===== src/rtl/excess3_to_bcd_serial.sv =====
// excess3_to_bcd_serial: serial LSB-first excess-3 to BCD decoder with digit/word packing (optional err_count via EXCESS3_DEC_ERRCNT_EN)
module excess3_to_bcd_serial #(
    parameter int NUM_DIGITS = 2
) (
    input  logic                      clock,
    input  logic                      reset,
    input  logic                      X,
    input  logic                      X_valid,
    output logic                      S,
    output logic                      V,
    output logic [3:0]                digit,
    output logic                      digit_valid,
    output logic                      digit_err,
    output logic [4*NUM_DIGITS-1:0]   word,
    output logic                      word_valid,
    output logic                      word_err
`ifdef EXCESS3_DEC_ERRCNT_EN
    ,
    output logic [7:0]                err_count
`endif
);
    localparam int IW = (NUM_DIGITS > 1) ? $clog2(NUM_DIGITS) : 1;

    logic [1:0]              pos_q, pos_d;
    logic                    b_q, b_d;
    logic [2:0]              res_q, res_d;
    logic [IW-1:0]           idx_q, idx_d;
    logic [4*NUM_DIGITS-1:0] acc_q, acc_d, acc_n;
    logic                    eacc_q, eacc_d;
    logic [3:0]              digit_q, digit_d;
    logic                    digit_valid_q, digit_valid_d;
    logic                    digit_err_q, digit_err_d;
    logic [4*NUM_DIGITS-1:0] word_q, word_d;
    logic                    word_valid_q, word_valid_d;
    logic                    word_err_q, word_err_d;
    logic                    take, s_raw, fb, bad, last, wlast;
    logic [3:0]              res;

    // Serial subtract-3 datapath: result bit and validity flag for the current bit
    always_comb begin
        take  = X_valid & ~reset;
        s_raw = (pos_q == 2'd0) ? ~X : (pos_q == 2'd1) ? (~X ^ b_q) : (X ^ b_q);
        fb    = ~X & b_q;
        res   = {s_raw, res_q};
        bad   = fb | (res > 4'd9);
        last  = take & (pos_q == 2'd3);
        wlast = last & (idx_q == IW'(NUM_DIGITS - 1));
        S     = take & s_raw;
        V     = last & bad;
    end

    // Next-state for bit position, borrow, partial digit, word packing and outputs
    always_comb begin
        pos_d         = take ? pos_q + 2'd1 : pos_q;
        b_d           = ~take ? b_q : (pos_q == 2'd0) ? ~X : (pos_q == 2'd1) ? (~X | b_q) :
                        (pos_q == 2'd2) ? (~X & b_q) : 1'b0;
        res_d[0]      = (take && pos_q == 2'd0) ? s_raw : res_q[0];
        res_d[1]      = (take && pos_q == 2'd1) ? s_raw : res_q[1];
        res_d[2]      = (take && pos_q == 2'd2) ? s_raw : res_q[2];
        acc_n         = acc_q;
        for (int i = 0; i < NUM_DIGITS; i++)
            if (idx_q == IW'(i)) acc_n[4*i +: 4] = res;
        idx_d         = !last ? idx_q : wlast ? '0 : idx_q + 1'b1;
        acc_d         = !last ? acc_q : wlast ? '0 : acc_n;
        eacc_d        = !last ? eacc_q : wlast ? 1'b0 : (eacc_q | bad);
        digit_d       = last ? res : digit_q;
        digit_err_d   = last ? bad : digit_err_q;
        digit_valid_d = last;
        word_d        = wlast ? acc_n : word_q;
        word_err_d    = wlast ? (eacc_q | bad) : word_err_q;
        word_valid_d  = wlast;
    end

    // State and output registers with synchronous reset
    always_ff @(posedge clock) begin
        if (reset) begin
            pos_q         <= '0;
            b_q           <= 1'b0;
            res_q         <= '0;
            idx_q         <= '0;
            acc_q         <= '0;
            eacc_q        <= 1'b0;
            digit_q       <= '0;
            digit_valid_q <= 1'b0;
            digit_err_q   <= 1'b0;
            word_q        <= '0;
            word_valid_q  <= 1'b0;
            word_err_q    <= 1'b0;
        end else begin
            pos_q         <= pos_d;
            b_q           <= b_d;
            res_q         <= res_d;
            idx_q         <= idx_d;
            acc_q         <= acc_d;
            eacc_q        <= eacc_d;
            digit_q       <= digit_d;
            digit_valid_q <= digit_valid_d;
            digit_err_q   <= digit_err_d;
            word_q        <= word_d;
            word_valid_q  <= word_valid_d;
            word_err_q    <= word_err_d;
        end
    end

    assign digit       = digit_q;
    assign digit_valid = digit_valid_q;
    assign digit_err   = digit_err_q;
    assign word        = word_q;
    assign word_valid  = word_valid_q;
    assign word_err    = word_err_q;

`ifdef EXCESS3_DEC_ERRCNT_EN
    logic [7:0] cnt_q, cnt_d;

    // Saturating count of invalid digits
    always_comb begin
        cnt_d = (last && bad && cnt_q != 8'hFF) ? cnt_q + 8'd1 : cnt_q;
    end

    // Error counter register
    always_ff @(posedge clock) begin
        if (reset) cnt_q <= '0;
        else       cnt_q <= cnt_d;
    end

    assign err_count = cnt_q;
`endif
endmodule


===== config.mk =====
export PLATFORM = asap7
export DESIGN_NAME = excess3_to_bcd_serial
export DESIGN_NICKNAME = d
export VERILOG_FILES = /design/src/rtl/excess3_to_bcd_serial.sv
export SDC_FILE = /design/constraint.sdc
export NUM_CORES = 1
export LEC_CHECK = 0
export BUFFER_PORTS_ARGS = -buffer_cell BUFx2_ASAP7_75t_R
export CAP_MARGIN = 40
export CORE_MARGIN = 1
export CORE_UTILIZATION = 55
export CORNER = BC
export CTS_CLUSTER_SIZE = 10
export DETAILED_ROUTE_END_ITERATION = 8
export PLACE_DENSITY = 0.86
export SYNTH_ARGS = -nofsm -noshare
export SYNTH_HDL_FRONTEND = slang
export SYNTH_SLANG_ARGS = --single-unit

===== constraint.sdc =====
# times in ps, capacitances in fF
create_clock -name clock -period 190 [get_ports clock]
set_clock_uncertainty 5 [all_clocks]
set_input_delay 19 -clock clock [delete_from_list [all_inputs] [get_ports clock]]
set_output_delay 19 -clock clock [all_outputs]
set_load 10 [all_outputs]

===== asap7_excerpts/config.mk =====
# Excerpt of asap7/config.mk
# A value set with ?= is a default, which the design's own settings replace.
export DONT_USE_CELLS          = *x1p*_ASAP7* *xp*_ASAP7*
export DONT_USE_CELLS          += SDF* ICG*
export PLACE_DENSITY ?= 0.60
export MIN_ROUTING_LAYER       ?= M2
export MIN_CLK_ROUTING_LAYER   ?= M4
export MAX_ROUTING_LAYER       ?= M7

===== asap7_excerpts/tech.lef =====
# Excerpt of asap7/lef/asap7_tech_1x_201209.lef
LAYER M2
  TYPE ROUTING ;
  DIRECTION HORIZONTAL ;
  WIDTH 0.018 ;
  PITCH 0.045 0.036 ;
END M2
LAYER M3
  TYPE ROUTING ;
  DIRECTION VERTICAL ;
  PITCH 0.036 ;
  WIDTH 0.018 ;
END M3
LAYER M4
  TYPE ROUTING ;
  DIRECTION HORIZONTAL ;
  PITCH 0.048 ;
  WIDTH 0.024 ;
END M4
LAYER M5
  TYPE ROUTING ;
  DIRECTION VERTICAL ;
  PITCH 0.048 ;
  WIDTH 0.024 ;
END M5
LAYER M6
  TYPE ROUTING ;
  DIRECTION HORIZONTAL ;
  PITCH 0.064 ;
  WIDTH 0.032 ;
END M6
LAYER M7
  TYPE ROUTING ;
  DIRECTION VERTICAL ;
  PITCH 0.064 ;
  WIDTH 0.032 ;
  TYPE ROUTING ;
  DIRECTION VERTICAL ;
END M7
# Excerpt of asap7/lef/asap7sc7p5t_28_R_1x_220121a.lef
SITE asap7sc7p5t
  CLASS CORE ;
  SIZE 0.054 BY 0.270 ;
END asap7sc7p5t

===== asap7_excerpts/setRC.tcl =====
# Excerpt of asap7/setRC.tcl
# kohm/um and fF/um, for estimates until the routed wires are extracted.
set_layer_rc -layer M2 -resistance 4.62311E-02 -capacitance 1.84542E-01
set_layer_rc -layer M3 -resistance 3.63251E-02 -capacitance 1.53955E-01
set_layer_rc -layer M4 -resistance 2.03083E-02 -capacitance 1.89434E-01
set_layer_rc -layer M5 -resistance 1.93005E-02 -capacitance 1.71593E-01
set_layer_rc -layer M6 -resistance 1.18619E-02 -capacitance 1.76146E-01
set_layer_rc -layer M7 -resistance 1.25311E-02 -capacitance 1.47030E-01
set_wire_rc -signal -resistance 3.23151E-02 -capacitance 1.73323E-01
set_wire_rc -clock -resistance 5.13971E-02 -capacitance 1.44549E-01

===== asap7_excerpts/cells.lib =====
/* An excerpt, not the whole library; the values are those that the flow read. Cells: for some kinds
   of gate, the type with the most total area after synthesis (run 1). It also covers part of the
   worst setup path after synthesis (run 1). Some of that path's arcs have their delay table, in
   full. Of an arc's conditions, only those that set its delay on the path are kept. All files have
   the units and conditions of the first. Other cells, attributes and tables are omitted. */
/* asap7/lib/NLDM/asap7sc7p5t_INVBUF_RVT_FF_nldm_220122.lib.gz */
library (asap7sc7p5t_INVBUF_RVT_FF_nldm_211120) {
  delay_model : table_lookup;
  capacitive_load_unit (1,ff);
  leakage_power_unit : "1pW";
  time_unit : "1ps";
  voltage_unit : "1V";
  nom_temperature : 0;
  nom_voltage : 0.77;
  operating_conditions (PVT_0P77V_0C) {
    process : 1;
    temperature : 0;
    voltage : 0.77;
  }
  lu_table_template (delay_template_7x7_x1) {
    variable_1 : input_net_transition;
    variable_2 : total_output_net_capacitance;
  }
  cell (BUFx4f_ASAP7_75t_R) {
    area : 0.11664;
    pin (Y) {
      direction : output;
      function : "A";
      timing () {
        related_pin : "A";
        timing_sense : positive_unate;
        timing_type : combinational;
        cell_rise (delay_template_7x7_x1) {
          index_1 ("5, 10, 20, 40, 80, 160, 320");
          index_2 ("2.88, 5.76, 11.52, 23.04, 46.08, 92.16, 184.32");
          values ( \
            "12.3425, 14.6753, 18.7598, 26.5801, 41.9685, 72.6494, 133.942", \
            "13.8758, 16.171, 20.2855, 28.1012, 43.4944, 74.1824, 135.469", \
            "16.5135, 18.815, 22.9114, 30.6994, 46.1162, 76.8044, 138.095", \
            "20.0382, 22.4149, 26.6022, 34.4183, 49.7349, 80.5234, 141.855", \
            "24.6329, 27.1057, 31.3138, 39.1636, 54.6129, 85.3131, 146.661", \
            "30.3348, 32.9988, 37.4095, 45.1597, 60.6023, 91.2461, 152.452", \
            "36.7901, 39.8875, 44.6606, 52.694, 67.7352, 98.6292, 159.502" \
          );
        }
      }
    }
    pin (A) {
      direction : input;
      capacitance : 1.08995;
    }
  }
  cell (INVx1_ASAP7_75t_R) {
    area : 0.04374;
    leakage_power () {
      value : 32.6162;
    }
    pin (Y) {
      direction : output;
      function : "!A";
    }
    pin (A) {
      direction : input;
      capacitance : 0.683716;
    }
  }
}
/* asap7/lib/NLDM/asap7sc7p5t_OA_RVT_FF_nldm_211120.lib.gz */
library (asap7sc7p5t_OA_RVT_FF_nldm_211120) {
  lu_table_template (delay_template_7x7_x1) {
    variable_1 : input_net_transition;
    variable_2 : total_output_net_capacitance;
  }
  cell (OA21x2_ASAP7_75t_R) {
    area : 0.10206;
    pin (Y) {
      direction : output;
      function : "(A1 * B) + (A2 * B)";
      timing () {
        related_pin : "B";
        timing_sense : positive_unate;
        timing_type : combinational;
        when : "(A1 * !A2)";
        cell_rise (delay_template_7x7_x1) {
          index_1 ("5, 10, 20, 40, 80, 160, 320");
          index_2 ("1.44, 2.88, 5.76, 11.52, 23.04, 46.08, 92.16");
          values ( \
            "16.2206, 18.7715, 23.1502, 31.1067, 46.4611, 76.8978, 137.659", \
            "17.1387, 19.688, 24.067, 32.0298, 47.3849, 77.8255, 138.587", \
            "18.9316, 21.4773, 25.8598, 33.8223, 49.1643, 79.6105, 140.368", \
            "21.713, 24.3251, 28.7729, 36.8195, 52.1936, 82.6403, 143.418", \
            "25.7161, 28.3808, 32.8934, 40.9589, 56.4464, 86.9932, 147.727", \
            "31.0501, 33.8855, 38.5195, 46.6284, 62.1785, 92.6434, 153.608", \
            "37.5161, 40.666, 45.6937, 54.1401, 69.7116, 100.244, 161.192" \
          );
        }
      }
    }
    pin (A1) {
      direction : input;
      capacitance : 0.618357;
    }
    pin (A2) {
      direction : input;
      capacitance : 0.64849;
    }
    pin (B) {
      direction : input;
      capacitance : 0.636321;
    }
  }
  cell (OAI22x1_ASAP7_75t_R) {
    area : 0.1458;
    leakage_power () {
      value : 120.078;
    }
    pin (Y) {
      direction : output;
      function : "(!A1 * !A2) + (!B1 * !B2)";
    }
    pin (A1) {
      direction : input;
      capacitance : 1.19764;
    }
    pin (A2) {
      direction : input;
      capacitance : 1.33519;
    }
    pin (B1) {
      direction : input;
      capacitance : 1.10439;
    }
    pin (B2) {
      direction : input;
      capacitance : 1.24926;
    }
  }
}
/* asap7/lib/NLDM/asap7sc7p5t_SIMPLE_RVT_FF_nldm_211120.lib.gz */
library (asap7sc7p5t_SIMPLE_RVT_FF_nldm_250407) {
  lu_table_template (delay_template_7x7) {
    variable_1 : input_net_transition;
    variable_2 : total_output_net_capacitance;
  }
  cell (NAND2x1_ASAP7_75t_R) {
    area : 0.08748;
    pin (Y) {
      direction : output;
      function : "(!A) + (!B)";
      timing () {
        related_pin : "B";
        timing_sense : negative_unate;
        timing_type : combinational;
        cell_rise (delay_template_7x7) {
          index_1 ("5, 10, 20, 40, 80, 160, 320");
          index_2 ("0.72, 1.44, 2.88, 5.76, 11.52, 23.04, 46.08");
          values ( \
            "6.22961, 8.31209, 12.2772, 19.9626, 35.14, 65.3641, 125.764", \
            "7.80387, 9.91639, 13.8902, 21.6295, 36.8554, 67.1283, 127.512", \
            "10.0462, 12.84, 17.2648, 25.0184, 40.2995, 70.6058, 131.058", \
            "13.3297, 16.99, 22.7989, 31.8865, 47.2529, 77.6117, 138.115", \
            "18.2496, 23.0692, 30.6842, 42.7136, 61.0688, 91.7357, 152.261", \
            "25.8527, 32.0535, 42.1948, 58.0262, 82.2779, 119.461, 180.477", \
            "38.1517, 46.3585, 59.5284, 80.5217, 112.785, 161.697, 236.168" \
          );
        }
      }
    }
    pin (A) {
      direction : input;
      capacitance : 1.07898;
    }
    pin (B) {
      direction : input;
      capacitance : 1.08055;
    }
  }
}
/* asap7/lib/NLDM/asap7sc7p5t_SEQ_RVT_FF_nldm_220123.lib */
library (asap7sc7p5t_SEQ_RVT_FF_nldm_220123) {
  cell (DFFHQNx1_ASAP7_75t_R) {
    area : 0.2916;
    leakage_power () {
      value : 150.698;
    }
    pin (QN) {
      direction : output;
      function : "IQN";
    }
    pin (CLK) {
      direction : input;
      capacitance : 0.52201;
    }
    pin (D) {
      direction : input;
      capacitance : 0.62135;
    }
    ff (IQN,IQNN) {
      clocked_on : "CLK";
      next_state : "!D";
    }
  }
}

Cells and area after synthesis (run 1), for the excerpt's cell types
Instances and area: DFFHQNx1 (number 28, area of all instances 8.165 µm²); INVx1 (number 26, area of all instances 1.137 µm²); OAI22x1 (number 6, area of all instances 0.875 µm²); OA21x2 (number 7, area of all instances 0.714 µm²); NAND2x1 (number 8, area of all instances 0.700 µm²); BUFx4f (number 1, area of all instances 0.117 µm²); other types (21) (number 54, area of all instances 5.672 µm²); all cells (number 130, area of all instances 17.379 µm²).

Slew, load and delay along the worst setup path after synthesis (run 1)
OpenSTA, ideal clock, no wires.

Kind: register to output. Clock arrival at the launching flip-flop: 0.0 ps.

Arc by arc: DFFHQNx1 (timing arc CLK to QN, edge in and out rise to rise, input transition 0.0 ps, fanout 1, output load 1.09 fF, cell delay 33.9 ps); BUFx4f (timing arc A to Y, edge in and out rise to rise, input transition 15.1 ps, fanout 8, output load 5.90 fF, cell delay 17.6 ps); NOR2x1 (timing arc B to Y, edge in and out rise to fall, input transition 12.1 ps, fanout 2, output load 1.72 fF, cell delay 10.3 ps); NAND2x1 (timing arc B to Y, edge in and out fall to rise, input transition 16.1 ps, fanout 2, output load 1.26 fF, cell delay 11.1 ps); OA21x2 (timing arc B to Y, edge in and out rise to rise, input transition 14.2 ps, fanout 1, output load 1.01 fF, cell delay 17.1 ps); XNOR2x2 (timing arc B to Y, edge in and out rise to rise, input transition 7.6 ps, fanout 6, output load 3.24 fF, cell delay 23.8 ps); AND3x1 (timing arc C to Y, edge in and out rise to rise, input transition 14.2 ps, fanout 1, output load 10.00 fF, cell delay 44.6 ps).

Data arrival time: 158.4 ps. Data required time: 166.0 ps. Slack: 7.6 ps.

==> impl_metrics.tcl, run 1 <==
set metrics [dict create \
    outcome "finished with violations" \
    violations "negative setup slack" \
    synth_ff_type "DFFHQNx1" \
    core-area_um2 30.0 \
    grt_max_degree 16 \
    cts_tree "built" \
    vias 1176 \
    p_seq_share_pct 58.8 \
    path_max_fanout 2 \
    nFillCells 162 \
    clock.fmax_mhz 4710 \
    ant_nets 0 \
    drt_drc_violations_left 0 \
    crit_arrival_ps 188 \
    grt_pass1_vias 1146 \
    netlist_area_um2 17.4 \
    worstSetupStartpointType "flip-flop" \
    start_util_pct 57.9 \
    slew_viol_final 0 \
    grt_overflow 0 \
    layout_setup_ws_ps -22.2 \
    hold_viol_final 0 \
    n_antenna_cell 0 \
    rows 20 \
    maxCapViolations 0 \
    rsz0062_at_grt "true" \
    cp-end-kind "primary output" \
    syn2layout_area_growth_pct 26.4 \
    fin_crit_sh_pct 112 \
    syn-instance-count 130 \
    crit_required_ps 166 \
    synthTopCellsByArea "DFFHQNx1 47%, INVx1 6.5%, OAI22x1 5.0%, OA211x2 4.7%, OA21x2 4.1%" \
    dr.pass1.iters 3 \
    swShare_pct 25.3 \
    avgViaCountPerCell 5.60 \
    dieArea_um2 58.1 \
    critPathKind "flip-flop to primary output" \
    slew_headroom_pct 86.0 \
    die_w_um 7.62 \
    synth_top_cell_area_share_pct 47.0 \
    syn-num-nets 134 \
    grt_pass1_wl_um 475 \
    max-clock-path-buffers 2 \
    drt-wirelength-per-cell_um 1.38 \
    fin_crit_ps 212 \
    tightest_slew_ps 44.9 \
    yosysWarnings 1 \
    regArea_um2 8.18 \
    synth_seq_cells 28 \
    clkSinkCount 28 \
    hp-class "primary input to flip-flop" \
    drt_first_iter_violations 51 \
    synth-async-reset-ratio_pct 0 \
    syn_avg_cell_area_um2 0.134 \
    routed_wirelength_um 289 \
    dp_hpwl_um 214 \
    gp_congestion 0.472 \
    comb_power_share_pct 15.8 \
    p_leak_uw 0.0157 \
    die_h_um 7.62 \
    multi_input_area_um2 6.95 \
    drive_above_1_share_pct 45.9 \
    m4_length_um 26 \
    ys_types 27 \
    fin_cells 210 \
    path_clk_slew_ps 33 \
    p_per_area_nw_per_um2 17900 \
    synth-seq-area-share_pct 47.0 \
    yosys.area.top_type "DFFHQNx1" \
    ir_drop_mv 10.3 \
    p_switching_uw 99.5 \
    wl_m2_um 96 \
    cts_root_buf "BUFx2" \
    setup_viol 5 \
    clk_latency_ps 38 \
    p_int_uw 294 \
    power.clock.fraction_pct 25.4 \
    wl_m3_um 154 \
    numCtsBuffers 3 \
    stdcell_area_um2 22.0 \
    dp.cells 193 \
    grtUsageTotal_pct 6.38 \
    fin_nets 175 \
    port_buffers 21 \
    synth_most_common_cell "DFFHQNx1" \
    cts_htree_levels 1 \
    placed_cell_area_um2 20.1 \
    num_io_pins 22 \
    synthTopCellsByCount "28 x DFFHQNx1, 26 x INVx1, 8 x NAND2x1" \
]
-- path summary, 6_finish.rpt --
kind | depth (start not counted) | to | startpoint | slack (ps)
setup / recovery | 6 | S | pos_q[0]$_SDFFE_PP0P_ | -22
hold / removal | 3 | pos_q[1]$_SDFFE_PP0P_ | X_valid | 3
setup reg to reg | 8 | word[1]$_SDFFE_PP0P_ | pos_q[1]$_SDFFE_PP0P_ | -10
hold reg to reg | 1 | word[1]$_SDFFE_PP0P_ | acc_q[1]$_SDFFE_PP0P_ | 31
-- flip-flops by register name, indices dropped and copies added, names as in the netlist --
signal       cells
digit_err        1
idx_q            1
eacc_q           1
res_q            3
word_err         1
b_q              1
word_valid       1
pos_q            2
acc_q            4
word             8
digit_valid      1
digit            4
-- area by class of cell --
class                   instances  area share [%]
well taps                      40            5.31
repair buffers                 43            17.5
flip-flops and latches         28            37.2
inverters                      29            6.77
multi-input cells              66            31.7
clock buffers                   4            1.53
-- power groups by stage --
stage	sequential, uW	combinational (uW)	clock, uW
3_5_place_dp	241	49.8	0
2_1_floorplan	240	42.6	0
5_1_grt	232	64.1	106
4_1_cts	232	57.3	102
3_3_place_gp	241	49.2	0
6_report	231	62.0	100
-- layer usage --
layer	global-route usage [%]	vias to the layer above	part of all wire, %
M1	-	500	-
M2	12.7	604	33
M3	13.3	56	53
M4	2.33	16	9.0
M5	2.81	0	4.2
M6	0	0	0
M7	0	-	0
-- stage by stage --
step	total power [uW]	util (%)	hold WS [ps]	TNS, ps	worst slack (ps)
CTS	391	70.6	2.80	-44.2	-22.9
global route	402	73.2	2.38	-93.9	-28.8
finish	393	73.2	3.44	-67.2	-22.2
floorplan	282	-	20.9	0	7.58
detailed placement	291	67.0	29.6	0	7.53
global placement	290	67.0	29.3	0	9.27
-- timing repair --
| item | 4_1_cts | 5_1_grt |
|---|---|---|
| resized for setup | 7 | 6 |
| endpoints found under the hold margin | 4 | 0 |
| hold buffers | 3 | 0 |
| setup buffers | 4 | 6 |
| pin swaps | 1 | 5 |
| setup endpoints to repair | 2 | 2 |
-- critical path, cell delays in order, from the launching register on --
cell      delay [ps]
DFFHQNx1          46
NOR2x1            14
NAND2x1           12
OA21x2            18
XNOR2x2           21
AND3x1            20
BUFx6f            17
-- kinds of logic after synthesis --
| kind of cell | count (synthesis) | share of synthesized area [%] |
|---|---|---|
| AOI/OAI and AO/OA | 32 | 21.0 |
| and+or+nand+nor | 32 | 17.2 |
| buffers and inverters | 36 | 13.0 |
| DFF | 28 | 47.0 |
| xor gates and xnor gates | 2 | 1.85 |
-- cell usage in the layout (no fill, tap or decap) --
cell type | netlist | final
DFFHQNx1 | 28 | 27
OR4x2 | 1 | 1
INVx2 | 0 | 1
OR2x2 | 2 | 2
NOR2x1 | 4 | 4
BUFx2 | 2 | 25
BUFx6f | 3 | 4
INVx8 | 1 | 1
DFFHQNx2 | 0 | 1
OR3x1 | 5 | 5
NAND2x2 | 1 | 1
AO32x1 | 3 | 3
INVx4 | 1 | 1
XNOR2x2 | 2 | 2
INVx5 | 1 | 1
NAND2x1 | 8 | 8
OA211x2 | 7 | 7
OR4x1 | 1 | 1
OR3x4 | 2 | 2
BUFx3 | 1 | 16
BUFx12f | 0 | 1
AO22x1 | 1 | 1
OAI22x1 | 6 | 6
INVx1 | 26 | 25
OA21x2 | 7 | 7
BUFx4f | 1 | 1
AOI21x1 | 2 | 2
AO21x1 | 6 | 6
AND2x2 | 4 | 4
AND3x1 | 4 | 4
Note: power is estimated with default switching activity, not from simulation.
==> run 2, diff against run 1 <==
==> constraint.sdc (replaced) <==
# times in ps, capacitances in fF
create_clock -name clock -period 230 [get_ports clock]
set_clock_uncertainty 5 [all_clocks]
set_input_delay 23 -clock clock [delete_from_list [all_inputs] [get_ports clock]]
set_output_delay 23 -clock clock [all_outputs]
set_load 10 [all_outputs]
==> run 2 against run 1 <==
Compared with the run above: the run now ends clean; design area down 7.6%; register-to-register slack better by 55 ps; critical endpoint unchanged; critical path type unchanged; final cell count shrank 7.1%.
==> impl_metrics.tcl, run 2 (synthesis results as in run 1) <==
set metrics [dict create \
    grt_pass1_wl_um 456 \
    clk_latency_ps 38 \
    fin_nets 161 \
    drive_above_1_share_pct 41.3 \
    max-clock-path-buffers 2 \
    cp-end-kind "primary output" \
    numCtsBuffers 3 \
    drt_drc_violations_left 0 \
    die_w_um 7.62 \
    dp.cells 186 \
    fin_crit_sh_pct 97.1 \
    drt_first_iter_violations 17 \
    start_util_pct 57.9 \
    rows 20 \
    ir_drop_mv 6.89 \
    dr.pass1.iters 3 \
    ant_nets 0 \
    worstSetupStartpointType "flip-flop" \
    grt_max_degree 17 \
    dp_hpwl_um 214 \
    crit_arrival_ps 195 \
    fin_crit_ps 223 \
    cts_tree "built" \
    setup_viol 0 \
    avgViaCountPerCell 5.84 \
    grtUsageTotal_pct 6.03 \
    p_int_uw 227 \
    nFillCells 154 \
    swShare_pct 25.5 \
    die_h_um 7.62 \
    p_seq_share_pct 63.6 \
    p_total_uw 304 \
    m4_length_um 21 \
    rsz0062_at_grt "true" \
    core-area_um2 30.0 \
    slew_viol_final 0 \
    p_leak_uw 0.0133 \
    utilization_pct 67.6 \
    clock.fmax_mhz 4480 \
    tns_ps 0 \
    n_antenna_cell 0 \
    crit_slowest_cell "DFFHQNx2" \
    most-common-layout-cells "26 x INVx1, 26 x DFFHQNx1, 24 x BUFx2" \
    hold_viol_final 0 \
    syn2layout_area_growth_pct 16.9 \
    clkSinkCount 28 \
    crit_chain "NOR2x1, NAND2x1, OA21x2, XNOR2x2, AND3x1, BUFx6f" \
    placed_cell_area_um2 19.5 \
    largest_register_ffs 8 \
    port_buffers 21 \
    num_io_pins 22 \
    power.clock.fraction_pct 22.8 \
    cts_root_buf "BUFx2" \
    routed_wirelength_um 274 \
    comb_power_share_pct 13.5 \
    dieArea_um2 58.1 \
    drt-wirelength-per-cell_um 1.41 \
    fin_cells 195 \
    path_max_fanout 5 \
    grt_pass1_vias 1099 \
    stdcell_area_um2 20.3 \
    grt_overflow 0 \
    cts_htree_levels 1 \
    crit_required_ps 202 \
    outcome "completed" \
    wl_m2_um 98 \
    worst_path_largest_cell_delay_ps 52 \
    maxCapViolations 0 \
    critPathKind "flip-flop to primary output" \
    wl_m3_um 141 \
    p_per_area_nw_per_um2 15000 \
    slew_headroom_pct 80.3 \
    path_clk_slew_ps 30 \
    p_switching_uw 77.5 \
    gp_congestion 0.465 \
    hp-class "primary input to flip-flop" \
    tightest_slew_ps 63.1 \
    vias 1138 \
]
run 2: metrics by stage:
stage | worst slack [ps] | hold slack [ps]
2_1_floorplan | 43.6 | 24.9
3_3_place_gp | 32.3 | 30.6
3_5_place_dp | 27.8 | 30.6
4_1_cts | 0.660 | 2.92
5_1_grt | -0.927 | 1.08
6_report | 6.60 | 3.64
run 2: what timing repair did:
action / CTS / global route
endpoints found under the setup margin: 2 / 2
setup buffers: 1 / 4
hold endpoints to repair: 4 / 0
pin swaps: 0 / 2
hold buffers: 1 / 0
gates cloned: 0 / 0
resized for setup: 4 / 2
run 2: layout make-up:
cell class	instances	area (um2)	area share, %
Timing Repair Buffer	29	2.29	11.3
Sequential cell	28	8.19	40.3
Tap cell	40	1.17	5.74
Clock buffer	3	0.219	1.08
Multi-Input combinational cell	66	6.97	34.3
Inverter	29	1.47	7.25
run 2: critical path, delay by kind of cell (launching register included):
family,cells,cell delay (ps)
AO/OA/AOI/OAI,1,18
XOR/XNOR,1,22
buffers and inverters,1,17
flip-flops,1,52
AND/OR/NAND/NOR,3,48
run 2: metal layers:
| layer | GRT usage, % | share of wire [%] | vias to the layer above |
|---|---|---|---|
| M1 | - | - | 471 |
| M6 | 0 | 0 | 0 |
| M3 | 12.8 | 51 | 58 |
| M7 | 0 | 0 | - |
| M4 | 2.19 | 7.7 | 17 |
| M5 | 2.81 | 4.7 | 0 |
| M2 | 11.6 | 36 | 592 |
run 2: worst paths after layout:
path,cells past startpoint,endpoint,slack [ps],from
worst max-delay path,6,S,7,pos_q[0]$_SDFFE_PP0P_
worst min-delay path,3,pos_q[1]$_SDFFE_PP0P_,4,reset
worst max register to register,5,word[4]$_SDFFE_PP0P_,45,pos_q[1]$_SDFFE_PP0P_
worst min register to register,1,word_err$_SDFFE_PP0P_,32,word_err$_SDFFE_PP0P_
run 2: power by group through the flow:
| stage | combinational (uW) | clock [uW] | sequential [uW] |
|---|---|---|---|
| final | 41.1 | 69.4 | 194 |
| after global routing | 42.5 | 75.5 | 194 |
| after CTS | 37.3 | 70.2 | 194 |
| after detailed placement | 35.0 | 0 | 201 |
| after global placement | 34.6 | 0 | 201 |
| after floorplan | 35.2 | 0 | 198 |
==> run 3, diff against run 2 <==
==> constraint.sdc (replaced) <==
# times in ps, capacitances in fF
create_clock -name clock -period 250 [get_ports clock]
set_clock_uncertainty 5 [all_clocks]
set_input_delay 25 -clock clock [delete_from_list [all_inputs] [get_ports clock]]
set_output_delay 25 -clock clock [all_outputs]
set_load 10 [all_outputs]
==> run 3 against run 2 <==
Compared with the run above: routed wire length fell by 3.6%; die area did not move; largest power group unchanged; via count fell by 1.3%; non-clock buffer count fell by 5; critical path depth fell by 1; global-route usage fell by 0.097 points; clock power rose by 2%; highest routed layer unchanged.
==> impl_metrics.tcl, run 3 (synthesis results as in run 1) <==
set metrics [dict create \
    outcome "completed" \
    numCtsBuffers 3 \
    worst-r2r-cell-count 5 \
    fin_crit_ps 243 \
    clock.fmax_mhz 4120 \
    max-clock-path-buffers 2 \
    cts_htree_levels 1 \
    grt_pass1_vias 1062 \
    path_clk_slew_ps 35 \
    grtUsageTotal_pct 5.93 \
    crit_slowest_cell "DFFHQNx1" \
    hold_path_depth 3 \
    tightest_slew_ps 66.5 \
    core-area_um2 30.0 \
    hp-start "reset" \
    fin_nets 156 \
    critPathKind "flip-flop to primary output" \
    p_leak_uw 0.0127 \
    port_buffers 21 \
    ant_nets 0 \
    most-common-layout-cells "27 x DFFHQNx1, 26 x INVx1, 25 x BUFx2" \
    cts_root_buf "BUFx2" \
    routed_wirelength_um 264 \
    worst_path_largest_cell_delay_ps 62 \
    num_io_pins 22 \
    die_w_um 7.62 \
    rows 20 \
    cts_tree "built" \
    grt_overflow 0 \
    start_util_pct 57.9 \
    cp-end-kind "primary output" \
    avgViaCountPerCell 5.88 \
    r2r_start "pos_q[1]$_SDFFE_PP0P_" \
    largest_register_ffs 8 \
    n_antenna_cell 0 \
    r2r_setup_slack_ps 48 \
    dp_hpwl_um 207 \
    drt-wirelength-per-cell_um 1.38 \
    worstHoldEndpoint "pos_q[1]$_SDFFE_PP0P_" \
    vias 1123 \
    final_common_cell "DFFHQNx1" \
    fin_crit_sh_pct 97.0 \
    die_h_um 7.62 \
    maxCapViolations 0 \
    syn2layout_area_growth_pct 14.3 \
    drive_above_1_share_pct 39.1 \
    worstSetupStartpointType "flip-flop" \
    p_total_uw 284 \
    r2r-end "word[4]$_SDFFE_PP0P_" \
    rsz0062_at_grt "false" \
    gp_congestion 0.460 \
    clkSinkCount 28 \
    drt_drc_violations_left 0 \
    p_per_area_nw_per_um2 14300 \
    slew_headroom_pct 79.2 \
    crit_arrival_ps 213 \
    ir_drop_mv 7.75 \
    dr.pass1.iters 2 \
    grt_pass1_wl_um 452 \
    crit_chain "NAND2x1, OA21x2, XNOR2x2, AND3x1, BUFx2" \
    tns_ps 0 \
    path_max_fanout 10 \
    drt_first_iter_violations 39 \
    hold_viol_final 0 \
    hp-class "primary input to flip-flop" \
    setup.worst_path.start "pos_q[1]$_SDFFE_PP0P_" \
    dieArea_um2 58.1 \
    slew_viol_final 0 \
    clk_latency_ps 39 \
    grt_max_degree 17 \
    setup_viol 0 \
    crit_required_ps 220 \
]
[run 3: changes by cell type in the layout (fill, tap and decap cells not counted), sizes merged]
cell  previous run  this run
BUF             32        27
INV             29        30
[run 3: power breakdown]
part | total [uW] | switching [uW] | internal, uW
registers | 178 | 5.15 | 173
clock network | 71.0 | 52.0 | 19.0
logic | 34.4 | 18.1 | 16.3
total | 284 | 75.3 | 208
[run 3: worst max path at each step]
stage               cells past startpoint  slack [ps]                   end
floorplan                               6          62                     S
global placement                        5          47  word[4]$_SDFFE_PP0P_
detailed placement                      5          43  word[4]$_SDFFE_PP0P_
CTS                                     3         0.4                     V
global route                            5           2                     S
finish                                  5           7                     S
[run 3: worst max-delay path, delay by kind of cell (launching register included)]
| family | cells | cell delay, ps |
|---|---|---|
| AO/OA/AOI/OAI | 1 | 19 |
| XOR/XNOR | 1 | 26 |
| buffers and inverters | 1 | 26 |
| AND/OR/NAND/NOR | 2 | 39 |
| flip-flops | 1 | 62 |
[run 3: through the flow]
stage	util, %	cell area (um2)	worst slack (ps)	hold WS [ps]	cells
after floorplan	-	17.4	61.6	26.9	130
after global placement	64.2	19.3	46.6	30.5	184
after detailed placement	64.2	19.3	42.7	30.6	184
after CTS	65.4	19.7	0.408	2.25	189
after global routing	66.1	19.9	1.84	1.76	191
final	66.1	19.9	7.44	2.55	191
[run 3: per-layer routing]
metal | wire length [um] | share of wire [%] | up-vias | global-route usage [%]
M1 | - | - | 462 | -
M2 | 93 | 35 | 579 | 12.4
M3 | 132 | 50 | 66 | 11.9
M4 | 24 | 9.1 | 16 | 1.70
M5 | 14 | 5.3 | 0 | 3.03
M6 | 0 | 0 | 0 | 0
M7 | 0 | 0 | - | 0
[run 3: timing repair]
item,4_1_cts,5_1_grt
resized for setup,0,2
hold buffers,1,0
endpoints found under the hold margin,4,0
setup endpoints to repair,0,2
setup buffers,0,2
[run 3: final cells by class]
| cell class | instances | area, um2 |
|---|---|---|
| clock buffers | 3 | 0.219 |
| well taps | 40 | 1.17 |
| clock inverters | 1 | 0.0729 |
| fillers | 144 | 10.2 |
| flip-flops and latches | 28 | 8.18 |
| repair buffers | 24 | 1.78 |
| multi-input cells | 66 | 6.97 |
| inverters | 29 | 1.47 |
